File: src/rtl/pipe_adder_n.sv
// pipe_adder_n: pipelined ripple-carry adder/subtractor.
//   A WIDTH-bit add is split into STAGES = WIDTH/STAGE_W chunks, one chunk
//   per pipeline stage, with the inter-stage carry always registered.
//   S = A + B + CIN (sub_i = 0) or S = A - B - CIN (sub_i = 1).
// Ports:
//   clk_i        clock, rising edge
//   rst_i        synchronous active-high reset
//   in_valid_i   operand set presented     in_ready_o   operands accepted
//   a_i, b_i     operands                  cin_i        carry/borrow in
//   sub_i        1 = subtract
//   out_valid_o  result valid              out_ready_i  result consumed
//   s_o          result (mod 2^WIDTH)      cout_o       carry out (1 = no borrow)
//   ovf_o        two's-complement overflow
module pipe_adder_n #(
  parameter int WIDTH   = 16,
  parameter int STAGE_W = 4
) (
  input  logic             clk_i,
  input  logic             rst_i,
  input  logic             in_valid_i,
  output logic             in_ready_o,
  input  logic [WIDTH-1:0] a_i,
  input  logic [WIDTH-1:0] b_i,
  input  logic             cin_i,
  input  logic             sub_i,
  output logic             out_valid_o,
  input  logic             out_ready_i,
  output logic [WIDTH-1:0] s_o,
  output logic             cout_o,
  output logic             ovf_o
);

  localparam int STAGES = WIDTH / STAGE_W;
  localparam int LAST   = STAGES - 1;

  // Per-stage registers. a/b carry the operand skew (upper chunks still to
  // be added), s accumulates the result deskew (lower chunks already done).
  logic [WIDTH-1:0]  a_q [STAGES];
  logic [WIDTH-1:0]  a_d [STAGES];
  logic [WIDTH-1:0]  b_q [STAGES];
  logic [WIDTH-1:0]  b_d [STAGES];
  logic [WIDTH-1:0]  s_q [STAGES];
  logic [WIDTH-1:0]  s_d [STAGES];
  logic [STAGES-1:0] c_q, c_d;
  logic [STAGES-1:0] v_q, v_d;
  logic              ovf_q, ovf_d;

  // Stage inputs: the port for stage 0, the previous stage register otherwise.
  logic [WIDTH-1:0]  a_src [STAGES];
  logic [WIDTH-1:0]  b_src [STAGES];
  logic [WIDTH-1:0]  s_src [STAGES];
  logic [STAGES-1:0] c_src;
  logic [STAGES-1:0] v_src;
  logic [STAGE_W:0]  chunk [STAGES];

  logic adv;

  // Whole pipeline moves together; a held result stalls every stage.
  assign adv = !v_q[LAST] || out_ready_i;

  always_comb begin
    a_src[0] = a_i;
    b_src[0] = b_i ^ {WIDTH{sub_i}};
    s_src[0] = '0;
    c_src[0] = cin_i ^ sub_i;
    v_src[0] = in_valid_i;
    for (int k = 1; k < STAGES; k++) begin
      a_src[k] = a_q[k-1];
      b_src[k] = b_q[k-1];
      s_src[k] = s_q[k-1];
      c_src[k] = c_q[k-1];
      v_src[k] = v_q[k-1];
    end

    for (int k = 0; k < STAGES; k++) begin
      chunk[k] = {1'b0, a_src[k][k*STAGE_W +: STAGE_W]}
               + {1'b0, b_src[k][k*STAGE_W +: STAGE_W]}
               + {{STAGE_W{1'b0}}, c_src[k]};
      a_d[k] = a_src[k];
      b_d[k] = b_src[k];
      s_d[k] = s_src[k];
      s_d[k][k*STAGE_W +: STAGE_W] = chunk[k][STAGE_W-1:0];
      c_d[k] = chunk[k][STAGE_W];
      v_d[k] = v_src[k];
    end

    // Same-sign operands giving an opposite-sign sum is exactly
    // carry-into-MSB xor carry-out-of-MSB.
    ovf_d = (a_src[LAST][WIDTH-1] == b_src[LAST][WIDTH-1]) &&
            (s_d[LAST][WIDTH-1] != a_src[LAST][WIDTH-1]);
  end

  always_ff @(posedge clk_i) begin
    if (rst_i) begin
      for (int k = 0; k < STAGES; k++) begin
        a_q[k] <= '0;
        b_q[k] <= '0;
        s_q[k] <= '0;
      end
      c_q   <= '0;
      v_q   <= '0;
      ovf_q <= 1'b0;
    end else if (adv) begin
      a_q   <= a_d;
      b_q   <= b_d;
      s_q   <= s_d;
      c_q   <= c_d;
      v_q   <= v_d;
      ovf_q <= ovf_d;
    end
  end

  assign in_ready_o  = adv;
  assign out_valid_o = v_q[LAST];
  assign s_o         = s_q[LAST];
  assign cout_o      = c_q[LAST];
  assign ovf_o       = ovf_q;

endmodule

File: config.mk
export PLATFORM = asap7
export DESIGN_NAME = pipe_adder_n
export DESIGN_NICKNAME = d
export VERILOG_FILES = /design/src/rtl/pipe_adder_n.sv
export SDC_FILE = /design/constraint.sdc
export NUM_CORES = 1
export LEC_CHECK = 0
export BUFFER_PORTS_ARGS = -buffer_cell BUFx3_ASAP7_75t_R
export CORE_MARGIN = 0.75
export CORE_UTILIZATION = 63
export CORNER = TC
export DETAILED_ROUTE_END_ITERATION = 8
export GPL_ROUTABILITY_DRIVEN = 0
export PLACE_DENSITY = 0.87
export SYNTH_ARGS = -nofsm -noshare
export SYNTH_HDL_FRONTEND = slang
export SYNTH_SLANG_ARGS = --single-unit
File: constraint.sdc
# times in ps, capacitances in fF
create_clock -name clk_i -period 570 [get_ports clk_i]
set_input_delay 85.5 -clock clk_i [delete_from_list [all_inputs] [get_ports clk_i]]
set_output_delay 85.5 -clock clk_i [all_outputs]
set_load 5 [all_outputs]
==> results of run 1 <==
## state kept, by name, summed over array words and instances (netlist names)
name / flops
a_d: 24
b_d: 24
c_q: 4
ovf_o: 1
s_d: 24
s_o: 16
v_q: 4
## layer usage
layer	global-route usage, %	share of wire [%]	up-vias
M7	0	0	-
M6	0	0	0
M5	3.10	3.9	0
M1	-	-	1563
M3	15.6	48	184
M4	2.09	7.4	39
M2	19.2	41	2022
## cells by family (layout without fill, tap and decap cells)
group	count (synthesis)	in the layout
AO/OA/AOI/OAI	113	113
XOR/XNOR	25	25
adder cells (fa/ha/maj)	17	17
buffers and inverters	105	148
flip-flops	97	97
AND/OR/NAND/NOR	107	107
## worst paths after layout
path | startpoint | cells past startpoint | slack (ps) | end
setup / recovery | v_q[3] | 3 | 196 | in_ready_o
hold / removal | rst_i | 2 | 29 | v_q[3]
setup reg to reg | b_d[12] | 8 | 255 | s_o[15]
hold reg to reg | v_q[2] | 1 | 52 | v_q[3]
## critical path, cell delays in order, from the launching register on
cell	delay, ps
DFFHQNx1	69
NOR2x1	26
INVx3	67
BUFx3	48
## cell type report
type	count	area share [%]
Clock buffer	12	1.83
Sequential cell	97	40.4
Multi-Input combinational cell	262	42.0
Clock inverter	4	0.563
Inverter	73	4.63
Timing Repair Buffer	59	7.54
Tap cell	72	3.00
## cells in the final DEF (no fill, tap or decap), types with 7 or more instances in the layout
cell	instances
AO21x1	9
BUFx2	10
BUFx3	57
DFFHQNx1	97
FAx1	11
INVx1	71
NAND2x1	85
OA211x2	92
OR2x2	10
XNOR2x2	17
XOR2x2	7
## power breakdown
part	internal, mW	switching [mW]	total (mW)
registers	0.221	0.00948	0.230
clock network	0.0425	0.0692	0.112
logic	0.0434	0.0335	0.0769
==> run_results.csv, run 1 <==
group,metric,value,unit
die,rows,36,
global_route,grt_overflow,0,
logic_synthesis,synth_adder_area_share,4.79,%
layout,drive_gt1_share,43.2,%
global_route,grt_pass1_wl,1.48,mm
clock_tree,clkSinkCount,97,
drt,via_per_inst,6.58,
clock_tree,postCtsResizedCells,0,
placed_design,portBuffers,57,
die,ios,58,
worst_hold_path,hp-class,"in2reg",
clock_tree,numCtsBuffers,9,
power,power.density,5990,nW/um^2
logic_synthesis,yosysSeqAreaShare,44.7,%
placed_design,preCtsSetupSlack,181,ps
die,initial_core_util,65.2,%
logic_synthesis,synth_compound_area_share,20.5,%
power,power.total,0.419,mW
sta,worst_slack,196,ps
clock_tree,clock_latency,68,ps
placed_design,dp.cells,563,
layout,fin_nets,551,
worst_setup_path,crit_type,"reg2out",
layout,n_antenna_cell,0,
logic_synthesis,synth_cell_types,26,
drt,dr_wl_m3,407,um
die,dieArea,133,um^2
logic_synthesis,post-synth-top-area-cell,"DFFHQNx1",
logic_synthesis,ys_top_cells_by_area,"DFFHQNx1, OA211x2, NAND2x1, INVx1, XNOR2x2",
drt,drt_iter0_drc,180,
layout,fin_util,72.1,%
logic_synthesis,yosys_warnings,1,
sta,whs,28.7,ps
layout,fillers,482,
drt,ant_nets,0,
sta,finalSetupTns,0,ps
worst_setup_path,start_kind,"register",
power,leakagePower,62.1,nW
clock_tree,cts_hold_buf,0,
logic_synthesis,synth_comb_area_leader,"compound AO/OA/AOI/OAI gates",
worst_setup_path,cp_max_fo,56,
drt,vias,3808,
sta,rsz0062_at_grt,"false",
logic_synthesis,yosysMostFrequentCell,"DFFHQNx1",
global_route,grt_pass1_vias,3571,
clock_tree,cts_tree,"done",
clock_tree,h-tree-depth,3,
global_route,grt_max_degree,94,
logic_synthesis,async_flop_share,0,%
sta,period_minus_slack,374,ps
drt,firstDrtPassIters,2,
run_status,status,"finished clean",
sta,hold_viol_final,0,
layout,regArea,28.3,um^2
global_route,globalRouteTotalUtil,8.13,%
placed_design,postPlaceCellArea,68.3,um^2
logic_synthesis,synth-seq-cells,97,
drt,wl_per_cell,1.47,um
worst_setup_path,worst_ep_required_time,485,ps
logic_synthesis,syn_area_per_cell,0.136,um^2
logic_synthesis,synth_xor_area_share,6.36,%
worst_setup_path,endpoint_kind,"output pin",
drt,drc,0,
logic_synthesis,synth-simple-area-share,14.8,%
sta,clock.fmax,2670,MHz
flow_run,maxCapViolations,0,
drt,m4_length,63,um
drt,wl_m2,351,um
layout,area_delta_synth_final,10.6,%
drt,wl,854,um
clock_tree,clk_path_buf_depth,2,
logic_synthesis,yosys.area.top_type_share,44.7,%
clock_tree,cts_setup_buffers,0,
layout,design_area,70.0,um^2
sta,period_share,65.7,%
sta,setup_viol,0,
sta,fin_skew,7.07,ps
logic_synthesis,synthTopCellsByCount,"DFFHQNx1, OA211x2, NAND2x1",
worst_setup_path,crit_arrival,289,ps
die,die_h,11.5,um
layout,fin_cells,579,
sta,timing.slew.headroom,27.0,%
sta,report.final.slew_viol_count,0,
power,ir_drop,2260,uV
logic_synthesis,syn_inst,464,
sta,tightest_slew,234,ps
layout,multiInputGateArea,29.4,um^2
logic_synthesis,synth_top_flop_cell,"DFFHQNx1",
clock_tree,cts_root_buf,"BUFx2",
die,core,97.1,um^2
logic_synthesis,synth_area,63.3,um^2
logic_synthesis,syn_nets,513,
die,die_w,11.5,um
clock_tree,clkTransAtPathRegs,47,ps
placed_design,dp_hpwl,588,um
No activity file was read; power rests on OpenSTA's default activity.
==> inputs of run 2 (changes only) <==
- ABC_AREA: default -> 1
- CORE_UTILIZATION: 63 -> 53
- PLACE_DENSITY: 0.87 -> 0.78
- clock period: 570 -> 340 ps (I/O delays scaled with it)
==> run_results.csv, run 2 <==
group,metric,value,unit
run_status,status,"finished clean",
flow_run,maxCapViolations,0,
global_route,grt_overflow,0,
logic_synthesis,synth_adder_area_share,3.52,%
logic_synthesis,synth_compound_area_share,32.8,%
die,die_h,12.5,um
drt,wl,908,um
clock_tree,cts_root_buf,"BUFx4",
drt,drt_iter0_drc,175,
clock_tree,clk_path_buf_depth,2,
logic_synthesis,async_flop_share,0,%
die,core,118,um^2
die,ios,58,
power,power_frac_clock,26.2,%
layout,mostFrequentLayoutCells,"DFFHQNx1, BUFx3, INVx1, OA21x2, AOI21x1",
worst_setup_path,crit_arrival,253,ps
sta,report.final.slew_viol_count,0,
clock_tree,numCtsBuffers,9,
power,comb_power_share,18.3,%
drt,vias,3751,
sta,timing.slew.headroom,51.1,%
logic_synthesis,syn_inst,458,
sta,clock.fmax,3290,MHz
clock_tree,cts_tree,"done",
global_route,grt_max_degree,108,
placed_design,dp_hpwl,610,um
layout,design_area,70.8,um^2
logic_synthesis,synth_top_flop_cell,"DFFHQNx1",
die,initial_core_util,54.1,%
drt,firstDrtPassIters,2,
worst_setup_path,crit_type,"reg2out",
clock_tree,cts_setup_buffers,0,
layout,fin_util,60.1,%
worst_setup_path,cp_max_fo,47,
placed_design,portBuffers,57,
sta,tightest_slew,157,ps
worst_hold_path,hp-class,"in2reg",
power,power.density,9950,nW/um^2
sta,fin_skew,4.57,ps
drt,drc,0,
logic_synthesis,yosys_warnings,1,
clock_tree,clkSinkCount,97,
layout,n_antenna_cell,0,
power,seqPwrFrac,55.4,%
layout,drive_gt1_share,36.5,%
sta,finalSetupTns,0,ps
power,switching_power,0.186,mW
logic_synthesis,yosys.area.top_type_share,44.4,%
clock_tree,clock_latency,64,ps
logic_synthesis,yosysMostFrequentCell,"DFFHQNx1",
layout,fin_nets,551,
power,sw_frac_of_total,26.4,%
logic_synthesis,synthTopCellsByCount,"DFFHQNx1, INVx1, OA21x2",
power,intPower,0.518,mW
die,dieArea,155,um^2
worst_setup_path,endpoint_kind,"output pin",
power,ir_drop,4570,uV
logic_synthesis,syn_nets,507,
sta,hold_viol_final,0,
logic_synthesis,synth_cell_types,24,
worst_setup_path,worst_ep_required_time,289,ps
logic_synthesis,yosysSeqAreaShare,44.4,%
global_route,grt_pass1_wl,1.54,mm
drt,ant_nets,0,
layout,area_delta_synth_final,11.1,%
sta,rsz0062_at_grt,"false",
sta,period_share,89.4,%
global_route,globalRouteTotalUtil,7.58,%
logic_synthesis,post-synth-top-area-cell,"DFFHQNx1",
global_route,grt_pass1_vias,3619,
logic_synthesis,synth_comb_area_leader,"compound AO/OA/AOI/OAI gates",
logic_synthesis,syn_area_per_cell,0.139,um^2
clock_tree,postCtsResizedCells,0,
drt,wl_per_cell,1.55,um
sta,period_minus_slack,304,ps
clock_tree,clkTransAtPathRegs,27,ps
power,leakagePower,60.6,nW
clock_tree,h-tree-depth,3,
placed_design,postPlaceCellArea,69.1,um^2
die,die_w,12.5,um
worst_setup_path,start_kind,"register",
die,rows,40,
drt,via_per_inst,6.39,
layout,mostFrequentLayoutCell,"DFFHQNx1",
logic_synthesis,synth_xor_area_share,6.89,%
logic_synthesis,synth-seq-cells,97,
logic_synthesis,ys_top_cells_by_area,"DFFHQNx1, AOI21x1, OA21x2, AO21x1, INVx1",
logic_synthesis,synth_area,63.7,um^2
clock_tree,cts_hold_buf,0,
sta,setup_viol,0,
logic_synthesis,synth-simple-area-share,3.66,%
## run 2: through the flow
step	total power, mW	setup WS [ps]	hold slack [ps]	std cells
after floorplan	0.511	32.6	50.4	458
after global placement	0.532	54.4	51.3	571
after detailed placement	0.534	49.6	51.8	571
after CTS	0.708	31.1	10.9	587
after global routing	0.725	22.7	7.94	587
final	0.704	36.1	12.7	587
## run 2: power groups by stage
stage / clock [mW] / sequential [mW] / combinational (mW)
6_report: 0.185 / 0.390 / 0.129
3_3_place_gp: 0 / 0.404 / 0.128
5_1_grt: 0.197 / 0.392 / 0.136
3_5_place_dp: 0 / 0.405 / 0.130
2_1_floorplan: 0 / 0.403 / 0.108
4_1_cts: 0.187 / 0.391 / 0.130
## run 2: area by class of cell
cell class | count | area [um^2]
fillers | 616 | 47.0
multi-input cells | 264 | 29.9
flip-flops and latches | 97 | 28.3
repair buffers | 65 | 5.74
inverters | 65 | 2.89
well taps | 80 | 2.33
clock buffers | 15 | 1.53
clock inverters | 1 | 0.102
## run 2: logic make-up (layout without fill, tap and decap cells)
group	count (synthesis)	after routing
adders and majority gates	11	11
xor gates and xnor gates	27	27
buffers and inverters	97	146
and+or+nand+nor	26	26
DFF	97	97
AOI/OAI and AO/OA	200	200
## run 2: per-layer routing
| layer | global-route usage (%) | routed length, um |
|---|---|---|
| M2 | 19.1 | 413 |
| M3 | 13.5 | 407 |
| M4 | 2.04 | 55 |
| M5 | 3.04 | 31 |
| M6 | 0 | 0 |
| M7 | 0 | 0 |
## run 2: critical path: stages, from the launching register on
cell and delay [ps]:
DFFHQNx1 65, NOR2x2 21, INVx3 56, BUFx3 45
## run 2: path summary, 6_finish.rpt
path | start | endpoint | slack [ps] | cells after the start
worst min register to register | s_d[16] | s_d[0] | 46 | 1
worst min-delay path | b_i[6] | b_d[38] | 13 | 3
worst max register to register | a_d[24] | s_d[10] | 72 | 6
worst max-delay path | v_q[3] | in_ready_o | 36 | 3
==> inputs of run 3 (changes only) <==
- ABC_AREA: 1 -> default
- REMOVE_ABC_BUFFERS: default -> 1
==> run_results.csv, run 3 (synthesized netlist as in run 1, its figures left out) <==
group,metric,value,unit
clock_tree,clkTransAtPathRegs,28,ps
worst_setup_path,rr_worst_depth,8,
worst_hold_path,hp-class,"in2reg",
clock_tree,clkSinkCount,97,
worst_setup_path,max_stage_delay,55,ps
die,initial_core_util,53.7,%
drt,dr_wl_m3,441,um
worst_setup_path,crit_buf_inv,1,
sta,report.final.slew_viol_count,0,
sta,fin_skew,4.18,ps
worst_setup_path,path_depth,8,
clock_tree,numCtsBuffers,9,
run_status,status,"finished clean",
power,switching_power,0.182,mW
worst_setup_path,worst_ep_required_time,397,ps
worst_setup_path,critPathSlowestCell,"FAx1",
worst_setup_path,crit_top_cell,"FAx1",
worst_setup_path,cp_max_fo,3,
die,die_h,12.4,um
drt,drc,0,
clock_tree,h-tree-depth,3,
drt,wl,923,um
worst_setup_path,crit_type,"reg2reg",
worst_setup_path,crit_path_end,"s_o[15]",
worst_setup_path,reg2reg_slack,42,ps
drt,wl_per_cell,1.56,um
sta,period_minus_slack,298,ps
die,ios,58,
power,leakagePower,62.9,nW
worst_setup_path,r2r_end,"s_o[15]",
worst_setup_path,cp_cell_sequence,"INVx1 -> FAx1 -> MAJx2 -> AO21x2 -> OAI21x1 -> FAx1 -> NAND2x1 -> OA211x2",
die,dieArea,154,um^2
power,power_frac_clock,26.0,%
sta,rsz0062_at_grt,"false",
layout,n_antenna_cell,0,
sta,period_share,87.6,%
drt,firstDrtPassIters,4,
placed_design,preCtsSetupSlack,1.48,ps
sta,clock.fmax,3360,MHz
worst_setup_path,start_kind,"register",
clock_tree,cts_root_buf,"BUFx4",
drt,drt_iter0_drc,105,
die,die_w,12.4,um
power,power.density,9880,nW/um^2
placed_design,dp_hpwl,616,um
sta,worst_slack,42.2,ps
die,rows,40,
sta,setup_viol,0,
global_route,globalRouteTotalUtil,7.89,%
sta,hold_viol_final,0,
layout,area_delta_synth_final,11.8,%
drt,wl_m2,390,um
global_route,grt_pass1_vias,3717,
clock_tree,clk_path_buf_depth,2,
drt,vias,3765,
worst_setup_path,crit_family,"adder cells",
placed_design,portBuffers,57,
clock_tree,clock_latency,66,ps
sta,tightest_slew,182,ps
drt,m4_length,68,um
layout,drive_gt1_share,43.9,%
power,ir_drop,4370,uV
drt,via_per_inst,6.35,
global_route,grt_overflow,0,
worst_setup_path,crit_arrival,355,ps
clock_tree,postCtsResizedCells,0,
power,intPower,0.516,mW
worst_setup_path,worstSetupStartpoint,"b_d[12]",
global_route,grt_pass1_wl,1.59,mm
global_route,grt_max_degree,94,
clock_tree,cts_tree,"done",
die,core,118,um^2
sta,whs,13.0,ps
sta,timing.slew.headroom,43.1,%
power,seqPwrFrac,55.5,%
layout,mostFrequentLayoutCell,"DFFHQNx1",
power,comb_power_share,18.6,%
worst_setup_path,rr_startpoint,"b_d[12]",
layout,mostFrequentLayoutCells,"DFFHQNx1, OA211x2, NAND2x1",
power,sw_frac_of_total,26.1,%
layout,fin_nets,557,
drt,ant_nets,0,
worst_setup_path,endpoint_kind,"register",
flow_run,maxCapViolations,0,
==> run 3: cell count changes in the layout (fill, tap and decap cells not counted), moves of 4 or more <==
cell | previous run | this run
AND2x2 | 1 | 6
AO21x1 | 55 | 9
AOI21x1 | 62 | 4
BUFx3 | 64 | 60
INVx1 | 63 | 71
MAJx2 | 0 | 6
NAND2x1 | 17 | 85
OA211x2 | 10 | 92
OA21x2 | 63 | 2
OAI21x1 | 6 | 1
OR2x2 | 2 | 10
XNOR2x2 | 8 | 17
XOR2x2 | 15 | 7
==> run 3: power groups by stage <==
stage	Sequential [mW]	Clock [mW]	Combinational (mW)
after floorplan	0.400	0	0.105
after global placement	0.402	0	0.128
after detailed placement	0.402	0	0.130
after CTS	0.388	0.184	0.130
after global routing	0.389	0.195	0.137
final	0.387	0.182	0.130
==> run 3: repair_timing <==
action / 4_1_cts / 5_1_grt
setup buffers: 0 / 0
hold buffers: 0 / 1
hold endpoints to repair: 0 / 1
==> run 3: final cells by class <==
| class | count | area (um^2) |
|---|---|---|
| Clock buffer | 12 | 1.27 |
| Clock inverter | 4 | 0.321 |
| Fill cell | 649 | 47.0 |
| Inverter | 73 | 3.24 |
| Multi-Input combinational cell | 262 | 29.4 |
| Sequential cell | 97 | 28.3 |
| Tap cell | 80 | 2.33 |
| Timing Repair Buffer | 65 | 5.90 |
==> run 3: how the worst min path moves through the flow <==
stage	from	to	depth (start not counted)
finish	a_i[8]	a_d[40]	2
global route	a_i[9]	a_d[41]	2
CTS	rst_i	ovf_o	2
detailed placement	v_q[2]	v_q[3]	1
global placement	v_q[2]	v_q[3]	1
floorplan	rst_i	v_q[3]	1
==> run 3: metrics by stage <==
step	power [mW]	instances	area (um^2)	utilization, %	setup TNS, ps
detailed placement	0.531	576	69.1	58.7	0
floorplan	0.505	432	60.9	-	-28399
global placement	0.530	576	69.1	58.7	0
CTS	0.702	592	70.7	60.0	0
global route	0.720	593	70.8	60.1	0
finish	0.699	593	70.8	60.1	0
==> run 3: worst reg2reg max path: stages (launching register included) <==
cell      delay (ps)
DFFHQNx1          52
INVx1             21
FAx1              37
MAJx2             38
AO21x2            26
OAI21x1           13
FAx1              55
NAND2x1           20
OA211x2           28
==> run 3: per-layer routing <==
metal | global-route usage (%) | part of all wire (%) | vias to the layer above
M2 | 18.3 | 42 | 2024
M3 | 15.0 | 48 | 125
M1 | - | - | 1575
M6 | 0 | 0 | 0
M5 | 2.29 | 2.5 | 0
M7 | 0 | 0 | -
M4 | 3.26 | 7.4 | 41
